===== src/rtl/shape_processor_ctrl_driver.sv =====
// CTRL SFR driver: writes one (shape, operation) request, reads it back, and
// checks the read-back against a shadow of the SFR.
package shape_processor_modeling;
    typedef enum logic [2:0] {
        CIRCLE     = 3'd0,
        RECTANGLE  = 3'd1,
        TRIANGLE   = 3'd2,
        KEEP_SHAPE = 3'd7
    } shape_e;

    typedef enum logic [2:0] {
        AREA           = 3'd0,
        PERIMETER      = 3'd1,
        IS_SQUARE      = 3'd2,
        IS_EQUILATERAL = 3'd3,
        KEEP_OPERATION = 3'd7
    } operation_e;

    localparam int SHAPE_W   = $bits(shape_e);
    localparam int OP_W      = $bits(operation_e);
    localparam int SHAPE_LSB = 0;
    localparam int OP_LSB    = 4;

    typedef struct packed {
        logic [32-OP_W-1-SHAPE_W-1:0] rsvd_hi;
        logic [OP_W-1:0]              operation;
        logic                         rsvd_lo;
        logic [SHAPE_W-1:0]           shape;
    } ctrl_sfr_reg;

    function automatic logic is_reserved_shape(logic [SHAPE_W-1:0] s);
        case (s)
            CIRCLE, RECTANGLE, TRIANGLE, KEEP_SHAPE: return 1'b0;
            default:                                 return 1'b1;
        endcase
    endfunction

    function automatic logic is_reserved_operation(logic [OP_W-1:0] o);
        case (o)
            AREA, PERIMETER, IS_SQUARE, IS_EQUILATERAL, KEEP_OPERATION: return 1'b0;
            default:                                                   return 1'b1;
        endcase
    endfunction

    function automatic logic is_legal_combination(logic [SHAPE_W-1:0] s, logic [OP_W-1:0] o);
        case (o)
            AREA, PERIMETER: return (s == CIRCLE) || (s == RECTANGLE) || (s == TRIANGLE);
            IS_SQUARE:       return s == RECTANGLE;
            IS_EQUILATERAL:  return s == TRIANGLE;
            default:         return 1'b0;
        endcase
    endfunction
endpackage

module shape_processor_ctrl_driver
    import shape_processor_modeling::*;
#(
    parameter int READ_GAP     = 0,
    parameter bit SEND_ILLEGAL = 1'b1
) (
    input  logic                          clk,
    input  logic                          rst_n,
    shape_processor_ctrl_driver_if.master bus,
    input  logic                          req_valid,
    output logic                          req_ready,
    input  logic [SHAPE_W-1:0]            req_shape,
    input  logic [OP_W-1:0]               req_operation,
    output logic                          rsp_valid,
    input  logic                          rsp_ready,
    output logic                          rsp_accepted,
    output logic                          rsp_mismatch,
    output logic [SHAPE_W-1:0]            rsp_shape,
    output logic [OP_W-1:0]               rsp_operation
);
    typedef enum logic [2:0] {S_INIT, S_IDLE, S_WRITE, S_GAP, S_READ, S_RESP} state_e;

    localparam logic [3:0] GAP_LOAD = 4'((READ_GAP > 0) ? READ_GAP - 1 : 0);

    state_e             state_q;
    logic               write_q, read_q, req_ready_q, rsp_valid_q;
    logic               rsp_accepted_q, rsp_mismatch_q, legal_q;
    ctrl_sfr_reg        write_data_q;
    logic [3:0]         gap_cnt_q;
    logic [SHAPE_W-1:0] shadow_shape_q, exp_shape_q, rsp_shape_q;
    logic [OP_W-1:0]    shadow_op_q, exp_op_q, rsp_op_q;

    logic [SHAPE_W-1:0] eff_shape_d, rd_shape;
    logic [OP_W-1:0]    eff_op_d, rd_op;
    logic               legal_d;
    ctrl_sfr_reg        write_data_d;

    assign rd_shape = bus.read_data[SHAPE_LSB +: SHAPE_W];
    assign rd_op    = bus.read_data[OP_LSB +: OP_W];

    // KEEP_* codes resolve against the shadow, but the raw codes go on the bus.
    always_comb begin
        eff_shape_d = (req_shape == KEEP_SHAPE) ? shadow_shape_q : req_shape;
        eff_op_d    = (req_operation == KEEP_OPERATION) ? shadow_op_q : req_operation;
        legal_d     = !is_reserved_shape(req_shape) && !is_reserved_operation(req_operation)
                      && is_legal_combination(eff_shape_d, eff_op_d);
        write_data_d           = '0;
        write_data_d.shape     = req_shape;
        write_data_d.operation = req_operation;
    end

    always_ff @(posedge clk or negedge rst_n) begin
        if (!rst_n) begin
            state_q        <= S_INIT;
            write_q        <= 1'b0;
            read_q         <= 1'b0;
            req_ready_q    <= 1'b0;
            rsp_valid_q    <= 1'b0;
            rsp_accepted_q <= 1'b0;
            rsp_mismatch_q <= 1'b0;
            legal_q        <= 1'b0;
            write_data_q   <= '0;
            gap_cnt_q      <= '0;
            shadow_shape_q <= '0;
            shadow_op_q    <= '0;
            exp_shape_q    <= '0;
            exp_op_q       <= '0;
            rsp_shape_q    <= '0;
            rsp_op_q       <= '0;
        end else begin
            case (state_q)
                S_INIT: begin
                    if (!read_q) begin
                        read_q <= 1'b1;
                    end else begin
                        read_q         <= 1'b0;
                        shadow_shape_q <= rd_shape;
                        shadow_op_q    <= rd_op;
                        req_ready_q    <= 1'b1;
                        state_q        <= S_IDLE;
                    end
                end
                S_IDLE: begin
                    if (req_valid && req_ready_q) begin
                        req_ready_q <= 1'b0;
                        legal_q     <= legal_d;
                        exp_shape_q <= legal_d ? eff_shape_d : shadow_shape_q;
                        exp_op_q    <= legal_d ? eff_op_d : shadow_op_q;
                        if (legal_d || SEND_ILLEGAL) begin
                            write_q      <= 1'b1;
                            write_data_q <= write_data_d;
                            state_q      <= S_WRITE;
                        end else if (READ_GAP > 0) begin
                            gap_cnt_q <= GAP_LOAD;
                            state_q   <= S_GAP;
                        end else begin
                            read_q  <= 1'b1;
                            state_q <= S_READ;
                        end
                    end
                end
                S_WRITE: begin
                    write_q <= 1'b0;
                    if (READ_GAP > 0) begin
                        gap_cnt_q <= GAP_LOAD;
                        state_q   <= S_GAP;
                    end else begin
                        read_q  <= 1'b1;
                        state_q <= S_READ;
                    end
                end
                S_GAP: begin
                    if (gap_cnt_q == 4'd0) begin
                        read_q  <= 1'b1;
                        state_q <= S_READ;
                    end else begin
                        gap_cnt_q <= gap_cnt_q - 4'd1;
                    end
                end
                S_READ: begin
                    // Shadow follows the bus, not the expectation, so one bad read is not sticky.
                    read_q         <= 1'b0;
                    rsp_shape_q    <= rd_shape;
                    rsp_op_q       <= rd_op;
                    rsp_mismatch_q <= (rd_shape != exp_shape_q) || (rd_op != exp_op_q);
                    rsp_accepted_q <= legal_q;
                    shadow_shape_q <= rd_shape;
                    shadow_op_q    <= rd_op;
                    rsp_valid_q    <= 1'b1;
                    state_q        <= S_RESP;
                end
                S_RESP: begin
                    if (rsp_ready) begin
                        rsp_valid_q <= 1'b0;
                        req_ready_q <= 1'b1;
                        state_q     <= S_IDLE;
                    end
                end
                default: state_q <= S_INIT;
            endcase
        end
    end

    assign bus.write      = write_q;
    assign bus.write_data = write_data_q;
    assign bus.read       = read_q;
    assign req_ready      = req_ready_q;
    assign rsp_valid      = rsp_valid_q;
    assign rsp_accepted   = rsp_accepted_q;
    assign rsp_mismatch   = rsp_mismatch_q;
    assign rsp_shape      = rsp_shape_q;
    assign rsp_operation  = rsp_op_q;
endmodule


===== src/rtl/shape_processor_ctrl_driver_if.sv =====
// CTRL SFR bus between the ctrl driver (master) and the shape processor (slave).
// read_data is valid in the same cycle that read is high.
interface shape_processor_ctrl_driver_if;
    logic        write;
    logic [31:0] write_data;
    logic        read;
    logic [31:0] read_data;

    modport master (output write, output write_data, output read, input read_data);
    modport slave  (input write, input write_data, input read, output read_data);
endinterface


===== src/flat_wrapper.sv =====
// flat-port wrapper written by rule: the top's interface ports become plain ports
module shape_processor_ctrl_driver_flat import shape_processor_modeling::*;
#(
    parameter int READ_GAP     = 0,
    parameter bit SEND_ILLEGAL = 1'b1
)
  (clk, rst_n, req_valid, req_ready, req_shape, req_operation, rsp_valid, rsp_ready, rsp_accepted, rsp_mismatch, rsp_shape, rsp_operation, bus_write, bus_write_data, bus_read, bus_read_data);
  shape_processor_ctrl_driver_if bus_i ();
  input  logic clk;
  input  logic rst_n;
  input  logic req_valid;
  output logic req_ready;
  input  logic [SHAPE_W-1:0] req_shape;
  input  logic [OP_W-1:0] req_operation;
  output logic rsp_valid;
  input  logic rsp_ready;
  output logic rsp_accepted;
  output logic rsp_mismatch;
  output logic [SHAPE_W-1:0] rsp_shape;
  output logic [OP_W-1:0] rsp_operation;
  output wire logic [$bits(bus_i.write)-1:0] bus_write;
  output wire logic [$bits(bus_i.write_data)-1:0] bus_write_data;
  output wire logic [$bits(bus_i.read)-1:0] bus_read;
  input wire logic [$bits(bus_i.read_data)-1:0] bus_read_data;
  assign bus_write = bus_i.write;
  assign bus_write_data = bus_i.write_data;
  assign bus_read = bus_i.read;
  assign bus_i.read_data = bus_read_data;
  shape_processor_ctrl_driver #(.READ_GAP(READ_GAP), .SEND_ILLEGAL(SEND_ILLEGAL)) u_core (.clk(clk), .rst_n(rst_n), .bus(bus_i), .req_valid(req_valid), .req_ready(req_ready), .req_shape(req_shape), .req_operation(req_operation), .rsp_valid(rsp_valid), .rsp_ready(rsp_ready), .rsp_accepted(rsp_accepted), .rsp_mismatch(rsp_mismatch), .rsp_shape(rsp_shape), .rsp_operation(rsp_operation));
endmodule

===== config.mk =====
export PLATFORM = ihp-sg13g2
export DESIGN_NAME = shape_processor_ctrl_driver_flat
export DESIGN_NICKNAME = d
export VERILOG_FILES = /design/src/rtl/shape_processor_ctrl_driver.sv /design/src/rtl/shape_processor_ctrl_driver_if.sv /design/src/flat_wrapper.sv
export SDC_FILE = /design/constraint.sdc
export NUM_CORES = 1
export LEC_CHECK = 0
export BUFFER_PORTS_ARGS = -buffer_cell sg13g2_buf_2
export CORE_MARGIN = 20
export CORE_UTILIZATION = 50
export CTS_CLUSTER_SIZE = 5
export DETAILED_ROUTE_END_ITERATION = 6
export MAX_ROUTING_LAYER = Metal4
export PLACE_DENSITY = 0.82
export SETUP_SLACK_MARGIN = 0.3
export SLEW_MARGIN = 15
export SYNTH_ARGS = -nofsm -noshare
export SYNTH_HDL_FRONTEND = slang
export SYNTH_SLANG_ARGS = --single-unit

===== constraint.sdc =====
create_clock -name clk -period 3 [get_ports clk]
set_input_delay 0 -clock clk [delete_from_list [all_inputs] [get_ports clk]]
set_output_delay 0 -clock clk [all_outputs]
set_load 0.005 [all_outputs]

==> results of run 1 <==
registers in the layout, indices dropped and copies added, names as in the netlist, 3 cells and up:
register / count
u_core.bus.write_data: 6
u_core.gap_cnt_q: 4
u_core.exp_op_q: 3
u_core.exp_shape_q: 3
u_core.rsp_operation: 3
u_core.rsp_shape: 3
u_core.shadow_op_q: 3
u_core.shadow_shape_q: 3
u_core.state_q: 3
cells by family after synthesis:
group	count (synthesis)	synth area share, %
compound gates	36	10.20
xor+xnor	8	3.282
buf+inv	46	9.180
flops	38	52.62
mux	20	10.31
other cells	1	0.2051
simple gates	55	14.21
report_power, final:
part	switching (W)	total, W	internal, W
Clock	0.000112	0.000223	0.000112
Combinational	0.000208	0.000468	0.000260
Sequential	0.0000950	0.00107	0.000972
Total	0.000415	0.00176	0.00134
worst max-delay path, delay by kind of cell, from the launching register on:
kind / cells / cell delay [ns]
DFF: 1 / 0.21
and+or+nand+nor: 3 / 0.41
muxes: 1 / 0.21
AOI/OAI and AO/OA: 2 / 0.29
metrics by stage:
stage	area [um2]	utilization, %	power [W]
after floorplan	3720	-	0.001369
after global placement	3854	58.13	0.001517
after detailed placement	3854	58.13	0.001541
after CTS	4093	61.74	0.001770
after global routing	4110	61.99	0.001855
final	4110	61.99	0.001759
placed cells by master (no fill, tap or decap), drive strengths merged:
| cell | instances |
|---|---|
| nand2b | 5 |
| xor2 | 6 |
| dfrbpq | 38 |
| nor2 | 10 |
| a21oi | 9 |
| xnor2 | 2 |
| o21ai | 20 |
| or2 | 3 |
| or4 | 1 |
| nor3 | 3 |
| mux2 | 20 |
| a22oi | 3 |
| nand2 | 16 |
| nor4 | 3 |
| tielo | 26 |
| and3 | 1 |
| nand3 | 1 |
| and2 | 1 |
| nand3b | 4 |
| nor2b | 5 |
| buf | 55 |
| dlygate4sd3 | 7 |
| nand4 | 2 |
| a221oi | 2 |
| a21o | 2 |
| inv | 14 |
final cells by class:
| class | instances | area share (%) |
|---|---|---|
| clock buffer | 9 | 3.179 |
| tie | 26 | 4.592 |
| timing repair buffer | 53 | 12.36 |
| multi-input combinational | 119 | 32.72 |
| inverter | 12 | 1.589 |
| sequential | 38 | 45.30 |
| clock inverter | 2 | 0.2649 |
final timing paths:
kind | end | cells after the start
worst max-delay path | u_core.exp_shape_q[1]$_DFFE_PN0P_ | 6
worst min-delay path | u_core.bus.write_data[6]$_DFFE_PN0P_ | 2
worst max register to register | u_core.exp_shape_q[1]$_DFFE_PN0P_ | 6
worst min register to register | u_core.gap_cnt_q[3]$_DFFE_PN0P_ | 2
max in group asynchronous | u_core.rsp_operation[1]$_DFFE_PN0P_ | 4
min in group asynchronous | u_core.bus.read$_DFFE_PN0P_ | 2
layer usage:
layer / vias up / track usage [%] / wire length (um)
Metal5: - / - / 0
Metal4: 0 / 0 / 87
Metal3: 21 / 9.367 / 2927
Metal2: 652 / 14.37 / 3222
Metal1: 775 / - / -
==> results.sh, run 1 <==
export IMPL_status="completed"
export IMPL_numPortBuffers=33
export IMPL_min_from="req_operation[2]"
export IMPL_startpoint_type="register"
export IMPL_finalHoldViolations=0
export IMPL_required_ns=3.10
export IMPL_start_util_pct=53.37
export IMPL_max_clock_freq_mhz=808.7
export IMPL_area_growth_pct=16.15
export IMPL_tap_cells=0
export IMPL_whs_ns=0.01422
export IMPL_final_setup_viol_count=0
export IMPL_synth_area_leaders="dfrbpq_1 (53%), mux2_1 (9.7%), buf_1 (6.2%)"
export IMPL_grt_pass1_vias=1566
export IMPL_drt_iter0_drc=66
export IMPL_dieArea_um2=15410
export IMPL_period_needed_ns=1.237
export IMPL_hpwlAfterDp_um=4879
export IMPL_pin_count=86
export IMPL_synth_seq_cells=38
export IMPL_final_nets=301
export IMPL_slew_headroom_pct=87.04
export IMPL_antenna_found_initial=0
export IMPL_crit_type="reg2reg"
export IMPL_n_fill_cell=337
export IMPL_cts_hold_buf=6
export IMPL_seq_area_frac_synth_pct=52.62
export IMPL_cts_buffers=9
export IMPL_yosysTopAreaCell="dfrbpq_1"
export IMPL_peakVddDrop_v=0.002508
export IMPL_drv_fanout=0
export IMPL_cts_root_buf="buf_4"
export IMPL_synth_flop_cell="dfrbpq_1"
export IMPL_p_leak_nw=181.8
export IMPL_maxCapViolCount=0
export IMPL_die_w_um=124.1
export IMPL_core_um2=6630
export IMPL_multiInputGateArea_um2=1344
export IMPL_grt_overflow_total=0
export IMPL_synth_most_common_cell="dfrbpq_1"
export IMPL_synthTopCellsByCount="dfrbpq_1 (38), buf_1 (30), o21ai_1 (20)"
export IMPL_diodes=0
export IMPL_cts_repair_resized=0
export IMPL_cts_sinks=38
export IMPL_cp_max_fo=6
export IMPL_drc=0
export IMPL_postRouteAntennaNets=0
export IMPL_cts_tree="done"
export IMPL_die_y_um=124.1
export IMPL_clockBufferDepth=2
export IMPL_htreeDepth=3
export IMPL_vias_per_cell=5.591
export IMPL_netlist_area_um2=3538
export IMPL_grt_setup_unrepaired="no"
export IMPL_post_cts_repair_setup_buffers=0
export IMPL_path_cells="nor2b_2 > nand4_1 > a221oi_1 > nand3b_1 > mux2_1 > a21oi_2"
export IMPL_r2r_slack_ns=1.76
export IMPL_cp_startpoint="u_core.shadow_op_q[2]$_DFFE_PN0P_"
export IMPL_fin_worst_skew_ns=0.006374
export IMPL_yosysUniqueCellTypes=32
export IMPL_slew_viol_final=0
export IMPL_clk_pin_slew_ns=0.04
export IMPL_grt_usage_pct=8.054
export IMPL_first_pass_iters=4
export IMPL_grt_max_degree=9
export IMPL_slowest_stage="a221oi_1"
export IMPL_fp_row_count=21
export IMPL_synth_area_per_cell_um2=17.34
export IMPL_tns_ns=0
export IMPL_wl_per_cell_um=24.08
export IMPL_setup_ws_ns=1.763
export IMPL_grt_pass1_wl_um=9792
export IMPL_yosysWarnings=1
export IMPL_insertion_delay_ns=0.22
export IMPL_tightest_slew_ns=0.3248
export IMPL_post_route_period_util_pct=41.22
export IMPL_power_density_nw_per_um2=428.0
export IMPL_vias=1448
export IMPL_place_congestion=0.6880
export IMPL_place_inst=241
export IMPL_final_seq_area_um2=1862
export IMPL_instances_no_fill=259
export IMPL_drive_above_1_share_pct=18.53
export IMPL_yosysTopAreaCellShare_pct=52.62
export IMPL_slowest_delay_ns=0.23
export IMPL_totalWireLength_um=6236
export IMPL_synthCells=204
export IMPL_dp_slack_ns=1.789
export IMPL_hold_class="in2reg"
export IMPL_worstPathArrival_ns=1.34
export IMPL_reg2reg_from="u_core.shadow_op_q[2]$_DFFE_PN0P_"
export IMPL_end_kind="register"
No activity file was read; power rests on OpenSTA's default activity.
==> inputs of run 2 (changes only) <==
- CORE_UTILIZATION: 50 -> 45
- PLACE_DENSITY: 0.82 -> 0.78
- clock period: 3 -> 1.05 ns (I/O delays scaled with it)
==> run 2 against run 1 <==
Clock power increased to 3.2 times the previous value. Register-to-register slack got worse by 1.9 ns. Total power increased to 3.4 times the previous value. Maximum frequency increased by 3.9%. Critical path type unchanged. Via count increased by 20%. The run now ends with negative setup slack unresolved. Setup slack got worse by 1.9 ns. Global-route usage increased by 1.2 points. Sequential share of layout area decreased by 7.4 points. Core utilization increased by 5.6 points. Largest cell class unchanged.
==> results.sh, run 2 (synthesis gave the netlist of run 1 again) <==
export IMPL_timing_rr_end="u_core.exp_shape_q[1]$_DFFE_PN0P_"
export IMPL_grt_overflow_total=0
export IMPL_first_pass_iters=4
export IMPL_numPortBuffers=33
export IMPL_wl_per_cell_um=24.36
export IMPL_status="complete, but fails checks"
export IMPL_hpwlAfterDp_um=5438
export IMPL_min_to="u_core.bus.write_data[0]$_DFFE_PN0P_"
export IMPL_slew_headroom_pct=92.01
export IMPL_dr_wl_metal4_um=254
export IMPL_die_w_um=128.7
export IMPL_end_kind="register"
export IMPL_wl_metal3_um=3574
export IMPL_largest_register_ffs=6
export IMPL_switchingPower_w=0.001457
export IMPL_fp_row_count=22
export IMPL_final_setup_viol_count=7
export IMPL_dieArea_um2=16560
export IMPL_tap_cells=0
export IMPL_cts_sinks=38
export IMPL_final_nets=357
export IMPL_postRouteAntennaNets=0
export IMPL_grt_setup_unrepaired="yes"
export IMPL_cp_max_fo=4
export IMPL_cts_root_buf="buf_4"
export IMPL_required_ns=1.16
export IMPL_clockBufferDepth=2
export IMPL_insertion_delay_ns=0.23
export IMPL_drive_above_1_share_pct=31.87
export IMPL_power_internal_w=0.004494
export IMPL_finalHoldViolations=0
export IMPL_switching_share_pct=24.48
export IMPL_place_congestion=0.6949
export IMPL_diodes=0
export IMPL_max_clock_freq_mhz=839.9
export IMPL_grt_pass1_vias=1804
export IMPL_period_needed_ns=1.191
export IMPL_drv_fanout=0
export IMPL_maxCapViolCount=0
export IMPL_cts_buffers=9
export IMPL_seqPwrFrac_pct=51.7
export IMPL_peakVddDrop_v=0.008250
export IMPL_slew_viol_final=0
export IMPL_drc=0
export IMPL_start_util_pct=48.17
export IMPL_pin_count=86
export IMPL_worstPathArrival_ns=1.30
export IMPL_antenna_found_initial=0
export IMPL_crit_type="reg2reg"
export IMPL_worst_r2r_path_depth=6
export IMPL_clockPowerShare_pct=12.1
export IMPL_p_leak_nw=191.4
export IMPL_dp_slack_ns=-0.07266
export IMPL_hold_class="in2reg"
export IMPL_drt_iter0_drc=94
export IMPL_tightest_slew_ns=0.2005
export IMPL_whs_ns=0.02304
export IMPL_clk_pin_slew_ns=0.04
export IMPL_htreeDepth=3
export IMPL_fin_worst_skew_ns=0.005540
export IMPL_vias_per_cell=5.447
export IMPL_totalWireLength_um=7795
export IMPL_startpoint_type="register"
export IMPL_whs_path_depth=2
export IMPL_grt_pass1_wl_um=11770
export IMPL_vias=1743
export IMPL_grt_usage_pct=9.272
export IMPL_final_cell_mix="buf_1 (48), buf_2 (42), dfrbpq_1 (28)"
export IMPL_core_um2=7345
export IMPL_area_growth_pct=40.26
export IMPL_grt_max_degree=9
export IMPL_post_route_period_util_pct=113.4
export IMPL_reg2reg_from="u_core.shadow_op_q[2]$_DFFE_PN0P_"
export IMPL_die_y_um=128.7
export IMPL_combPwrFrac_pct=36.3
export IMPL_metal2Wirelength_um=3966
export IMPL_power_density_nw_per_um2=1199
export IMPL_min_from="req_shape[0]"
export IMPL_layout_commonest_cell="buf_1"
export IMPL_r2r_slack_ns=-0.14
export IMPL_setup_ws_ns=-0.1406
export IMPL_failed_checks="negative setup slack"
export IMPL_cts_tree="done"
[run 2: worst max-delay path, stage by stage, from the launching register on]
cell      delay (ns)
dfrbpq_2        0.20
nand3b_1        0.19
a221oi_1        0.22
o21ai_1         0.10
nand3b_1        0.12
mux2_1          0.20
a21oi_2         0.05
[run 2: final cells by class]
class | instances | area [um2]
multi-input combinational | 119 | 1424
sequential | 38 | 1880
inverter | 12 | 72.58
timing repair buffer | 109 | 1219
clock buffer | 14 | 166.9
clock inverter | 2 | 10.89
tie | 26 | 188.7
fill | 330 | 2382
[run 2: repair_timing]
action	in CTS	in global routing
endpoints found under the hold margin	16	0
hold buffers	9	0
gates resized for setup	33	9
setup buffers	24	7
setup endpoints to repair	36	40
pin swaps	25	10
[run 2: how the worst max path moves through the flow]
stage               depth (start not counted)                               from  slack [ns]                                 to
floorplan                                   7  u_core.shadow_op_q[1]$_DFFE_PN0P_       -0.02  u_core.exp_shape_q[1]$_DFFE_PN0P_
global placement                            6  u_core.shadow_op_q[1]$_DFFE_PN0P_       -0.01  u_core.exp_shape_q[1]$_DFFE_PN0P_
detailed placement                          6  u_core.shadow_op_q[2]$_DFFE_PN0P_       -0.07  u_core.exp_shape_q[1]$_DFFE_PN0P_
CTS                                         6  u_core.shadow_op_q[2]$_DFFE_PN0P_       -0.07  u_core.exp_shape_q[1]$_DFFE_PN0P_
global route                                6  u_core.shadow_op_q[2]$_DFFE_PN0P_       -0.20  u_core.exp_shape_q[0]$_DFFE_PN0P_
finish                                      6  u_core.shadow_op_q[2]$_DFFE_PN0P_       -0.14  u_core.exp_shape_q[1]$_DFFE_PN0P_
[run 2: routing by layer]
metal / global-route usage (%) / share of wire [%]
Metal2: 16.14 / 51
Metal4: 0.1444 / 3.3
Metal5: - / 0
Metal3: 10.99 / 46
[run 2: metrics by stage]
stage / power [W] / utilization [%] / setup TNS [ns] / instance area, um2 / instances
2_1_floorplan: 0.004058 / - / -0.03053 / 3843 / 229
3_3_place_gp: 0.004601 / 56.35 / -0.02041 / 4139 / 264
3_5_place_dp: 0.004663 / 56.35 / -0.1549 / 4139 / 264
4_1_cts: 0.005825 / 66.03 / -0.2270 / 4850 / 313
5_1_grt: 0.006240 / 67.56 / -1.132 / 4962 / 320
6_report: 0.005951 / 67.56 / -0.7233 / 4962 / 320
[run 2: power by group through the flow]
stage	combinational [W]	sequential, W	clock (W)
3_5_place_dp	0.00159	0.00308	0
4_1_cts	0.00203	0.00306	0.000731
5_1_grt	0.00233	0.00311	0.000799
3_3_place_gp	0.00156	0.00305	0
2_1_floorplan	0.00105	0.00301	0
6_report	0.00216	0.00308	0.000717
==> inputs of run 3 (changes only) <==
- SKIP_CTS_REPAIR_TIMING: not set -> 1
==> run 3 against run 2 <==
The run still ends with negative setup slack unresolved. Highest routed layer unchanged. Core utilization shrank 2.9 points. Setup slack better by 0.0088 ns. Cell count shrank 4.7%. Combinational power decreased by 14%. Sequential share of layout area increased by 1.7 points. Critical path type unchanged. Largest cell class unchanged. Non-clock buffer count decreased by 15. Clock power barely moved. Sequential power about the same. Critical endpoint unchanged. Clock skew is essentially flat. Via count is 5.6% lower.
==> results.sh, run 3 (synthesis gave the netlist of run 1 again) <==
export IMPL_fin_worst_skew_ns=0.005689
export IMPL_place_congestion=0.6949
export IMPL_final_seq_area_um2=1880
export IMPL_diodes=0
export IMPL_tns_ns=-0.6405
export IMPL_drt_iter0_drc=98
export IMPL_final_cell_mix="buf_2 (42), buf_1 (36), dfrbpq_1 (28)"
export IMPL_cts_sinks=38
export IMPL_hpwlAfterDp_um=5438
export IMPL_startpoint_type="register"
export IMPL_end_kind="register"
export IMPL_hold_class="in2reg"
export IMPL_grt_setup_unrepaired="yes"
export IMPL_whs_path_depth=2
export IMPL_vias_per_cell=5.393
export IMPL_layout_commonest_cell="buf_2"
export IMPL_final_nets=342
export IMPL_cpMostUsedCell="nand3b_1"
export IMPL_failed_checks="negative setup slack"
export IMPL_tightest_slew_ns=0.2019
export IMPL_clockBufferDepth=2
export IMPL_n_fill_cell=357
export IMPL_cts_tree="done"
export IMPL_grt_overflow_total=0
export IMPL_cts_root_buf="buf_4"
export IMPL_slowest_stage="a221oi_1"
export IMPL_p_leak_nw=198.0
export IMPL_post_route_period_util_pct=112.5
export IMPL_crit_family="compound AO/OA/AOI/OAI gates"
export IMPL_setup_ws_ns=-0.1317
export IMPL_path_buf_inv=0
export IMPL_slew_headroom_pct=91.95
export IMPL_fp_row_count=22
export IMPL_slew_viol_final=0
export IMPL_grt_pass1_wl_um=10560
export IMPL_insertion_delay_ns=0.23
export IMPL_cp_depth=6
export IMPL_path_cells="nand3b_1 > a221oi_1 > o21ai_1 > nand3b_1 > mux2_1 > a21oi_2"
export IMPL_antenna_found_initial=0
export IMPL_final_setup_viol_count=6
export IMPL_period_needed_ns=1.182
export IMPL_wl_metal3_um=3356
export IMPL_peakVddDrop_v=0.01494
export IMPL_cp_max_fo=4
export IMPL_totalWireLength_um=7277
export IMPL_grt_pass1_vias=1602
export IMPL_drv_fanout=0
export IMPL_status="complete, but fails checks"
export IMPL_largest_register_ffs=6
export IMPL_r2r_slack_ns=-0.13
export IMPL_required_ns=1.16
export IMPL_power_density_nw_per_um2=1188
export IMPL_top_layer_used="Metal4"
export IMPL_grt_usage_pct=8.400
export IMPL_wl_per_cell_um=23.86
export IMPL_start_util_pct=48.17
export IMPL_multiInputGateArea_um2=1417
export IMPL_max_clock_freq_mhz=846.2
export IMPL_crit_type="reg2reg"
export IMPL_maxCapViolCount=0
export IMPL_dr_wl_metal4_um=173
export IMPL_first_pass_iters=4
export IMPL_grt_max_degree=9
export IMPL_dieArea_um2=16560
export IMPL_finalHoldViolations=0
export IMPL_numPortBuffers=33
export IMPL_pin_count=86
export IMPL_die_y_um=128.7
export IMPL_die_w_um=128.7
export IMPL_drc=0
export IMPL_clk_pin_slew_ns=0.04
export IMPL_metal2Wirelength_um=3747
export IMPL_worstPathArrival_ns=1.29
export IMPL_tap_cells=0
export IMPL_postRouteAntennaNets=0
export IMPL_drive_above_1_share_pct=31.15
export IMPL_dp_slack_ns=-0.07266
export IMPL_htreeDepth=3
export IMPL_slowest_delay_ns=0.21
export IMPL_core_um2=7345
export IMPL_area_growth_pct=34.20
export IMPL_worst_r2r_path_depth=6
export IMPL_vias=1645
export IMPL_cts_buffers=9
run 3: changes by cell type in the layout (fill, tap and decap cells not counted), sizes merged:
cell         delta
buf            -17
dlygate4sd3     +2
run 3: final timing paths:
| kind | startpoint | endpoint |
|---|---|---|
| max | u_core.shadow_op_q[2]$_DFFE_PN0P_ | u_core.exp_shape_q[1]$_DFFE_PN0P_ |
| min | req_shape[0] | u_core.bus.write_data[0]$_DFFE_PN0P_ |
| max reg2reg | u_core.shadow_op_q[2]$_DFFE_PN0P_ | u_core.exp_shape_q[1]$_DFFE_PN0P_ |
| min reg2reg | u_core.gap_cnt_q[3]$_DFFE_PN0P_ | u_core.gap_cnt_q[3]$_DFFE_PN0P_ |
| max in group asynchronous | rst_n | u_core.bus.write$_DFFE_PN0P_ |
| min in group asynchronous | rst_n | u_core.bus.write_data[2]$_DFFE_PN0P_ |
run 3: power by group:
group / total (W) / internal, W / switching, W
Clock: 0.000715 / 0.000373 / 0.000342
Combinational: 0.00185 / 0.00110 / 0.000746
Sequential: 0.00308 / 0.00280 / 0.000272
run 3: worst register-to-register path, stage by stage, from the launching register on:
cell and delay (ns):
dfrbpq_2 0.20, nand3b_1 0.19, a221oi_1 0.21, o21ai_1 0.10, nand3b_1 0.12, mux2_1 0.20, a21oi_2 0.05
run 3: layout make-up:
cell class	count	area share, %
tie	26	3.974
multi-input combinational	119	29.84
inverter	12	1.528
clock buffer	14	3.515
sequential	38	39.59
clock inverter	2	0.2293
timing repair buffer	94	21.32
run 3: per-layer routing:
| layer | global-route usage (%) | up-vias |
|---|---|---|
| Metal1 | - | 863 |
| Metal2 | 14.55 | 750 |
| Metal3 | 10.04 | 32 |
| Metal4 | 0.08663 | 0 |
| Metal5 | - | - |
run 3: per-stage QoR:
step                      util, %  instances  area [um2]  hold WS [ns]  power, W
after detailed placement    56.35        264        4139        0.2015  0.004663
after floorplan                 -        229        3843       0.09267  0.004058
after global routing        64.65        305        4748      0.009555  0.005933
after CTS                   58.77        280        4316      -0.04696  0.005387
final                       64.65        305        4748       0.02041  0.005640
after global placement      56.35        264        4139        0.1939  0.004601
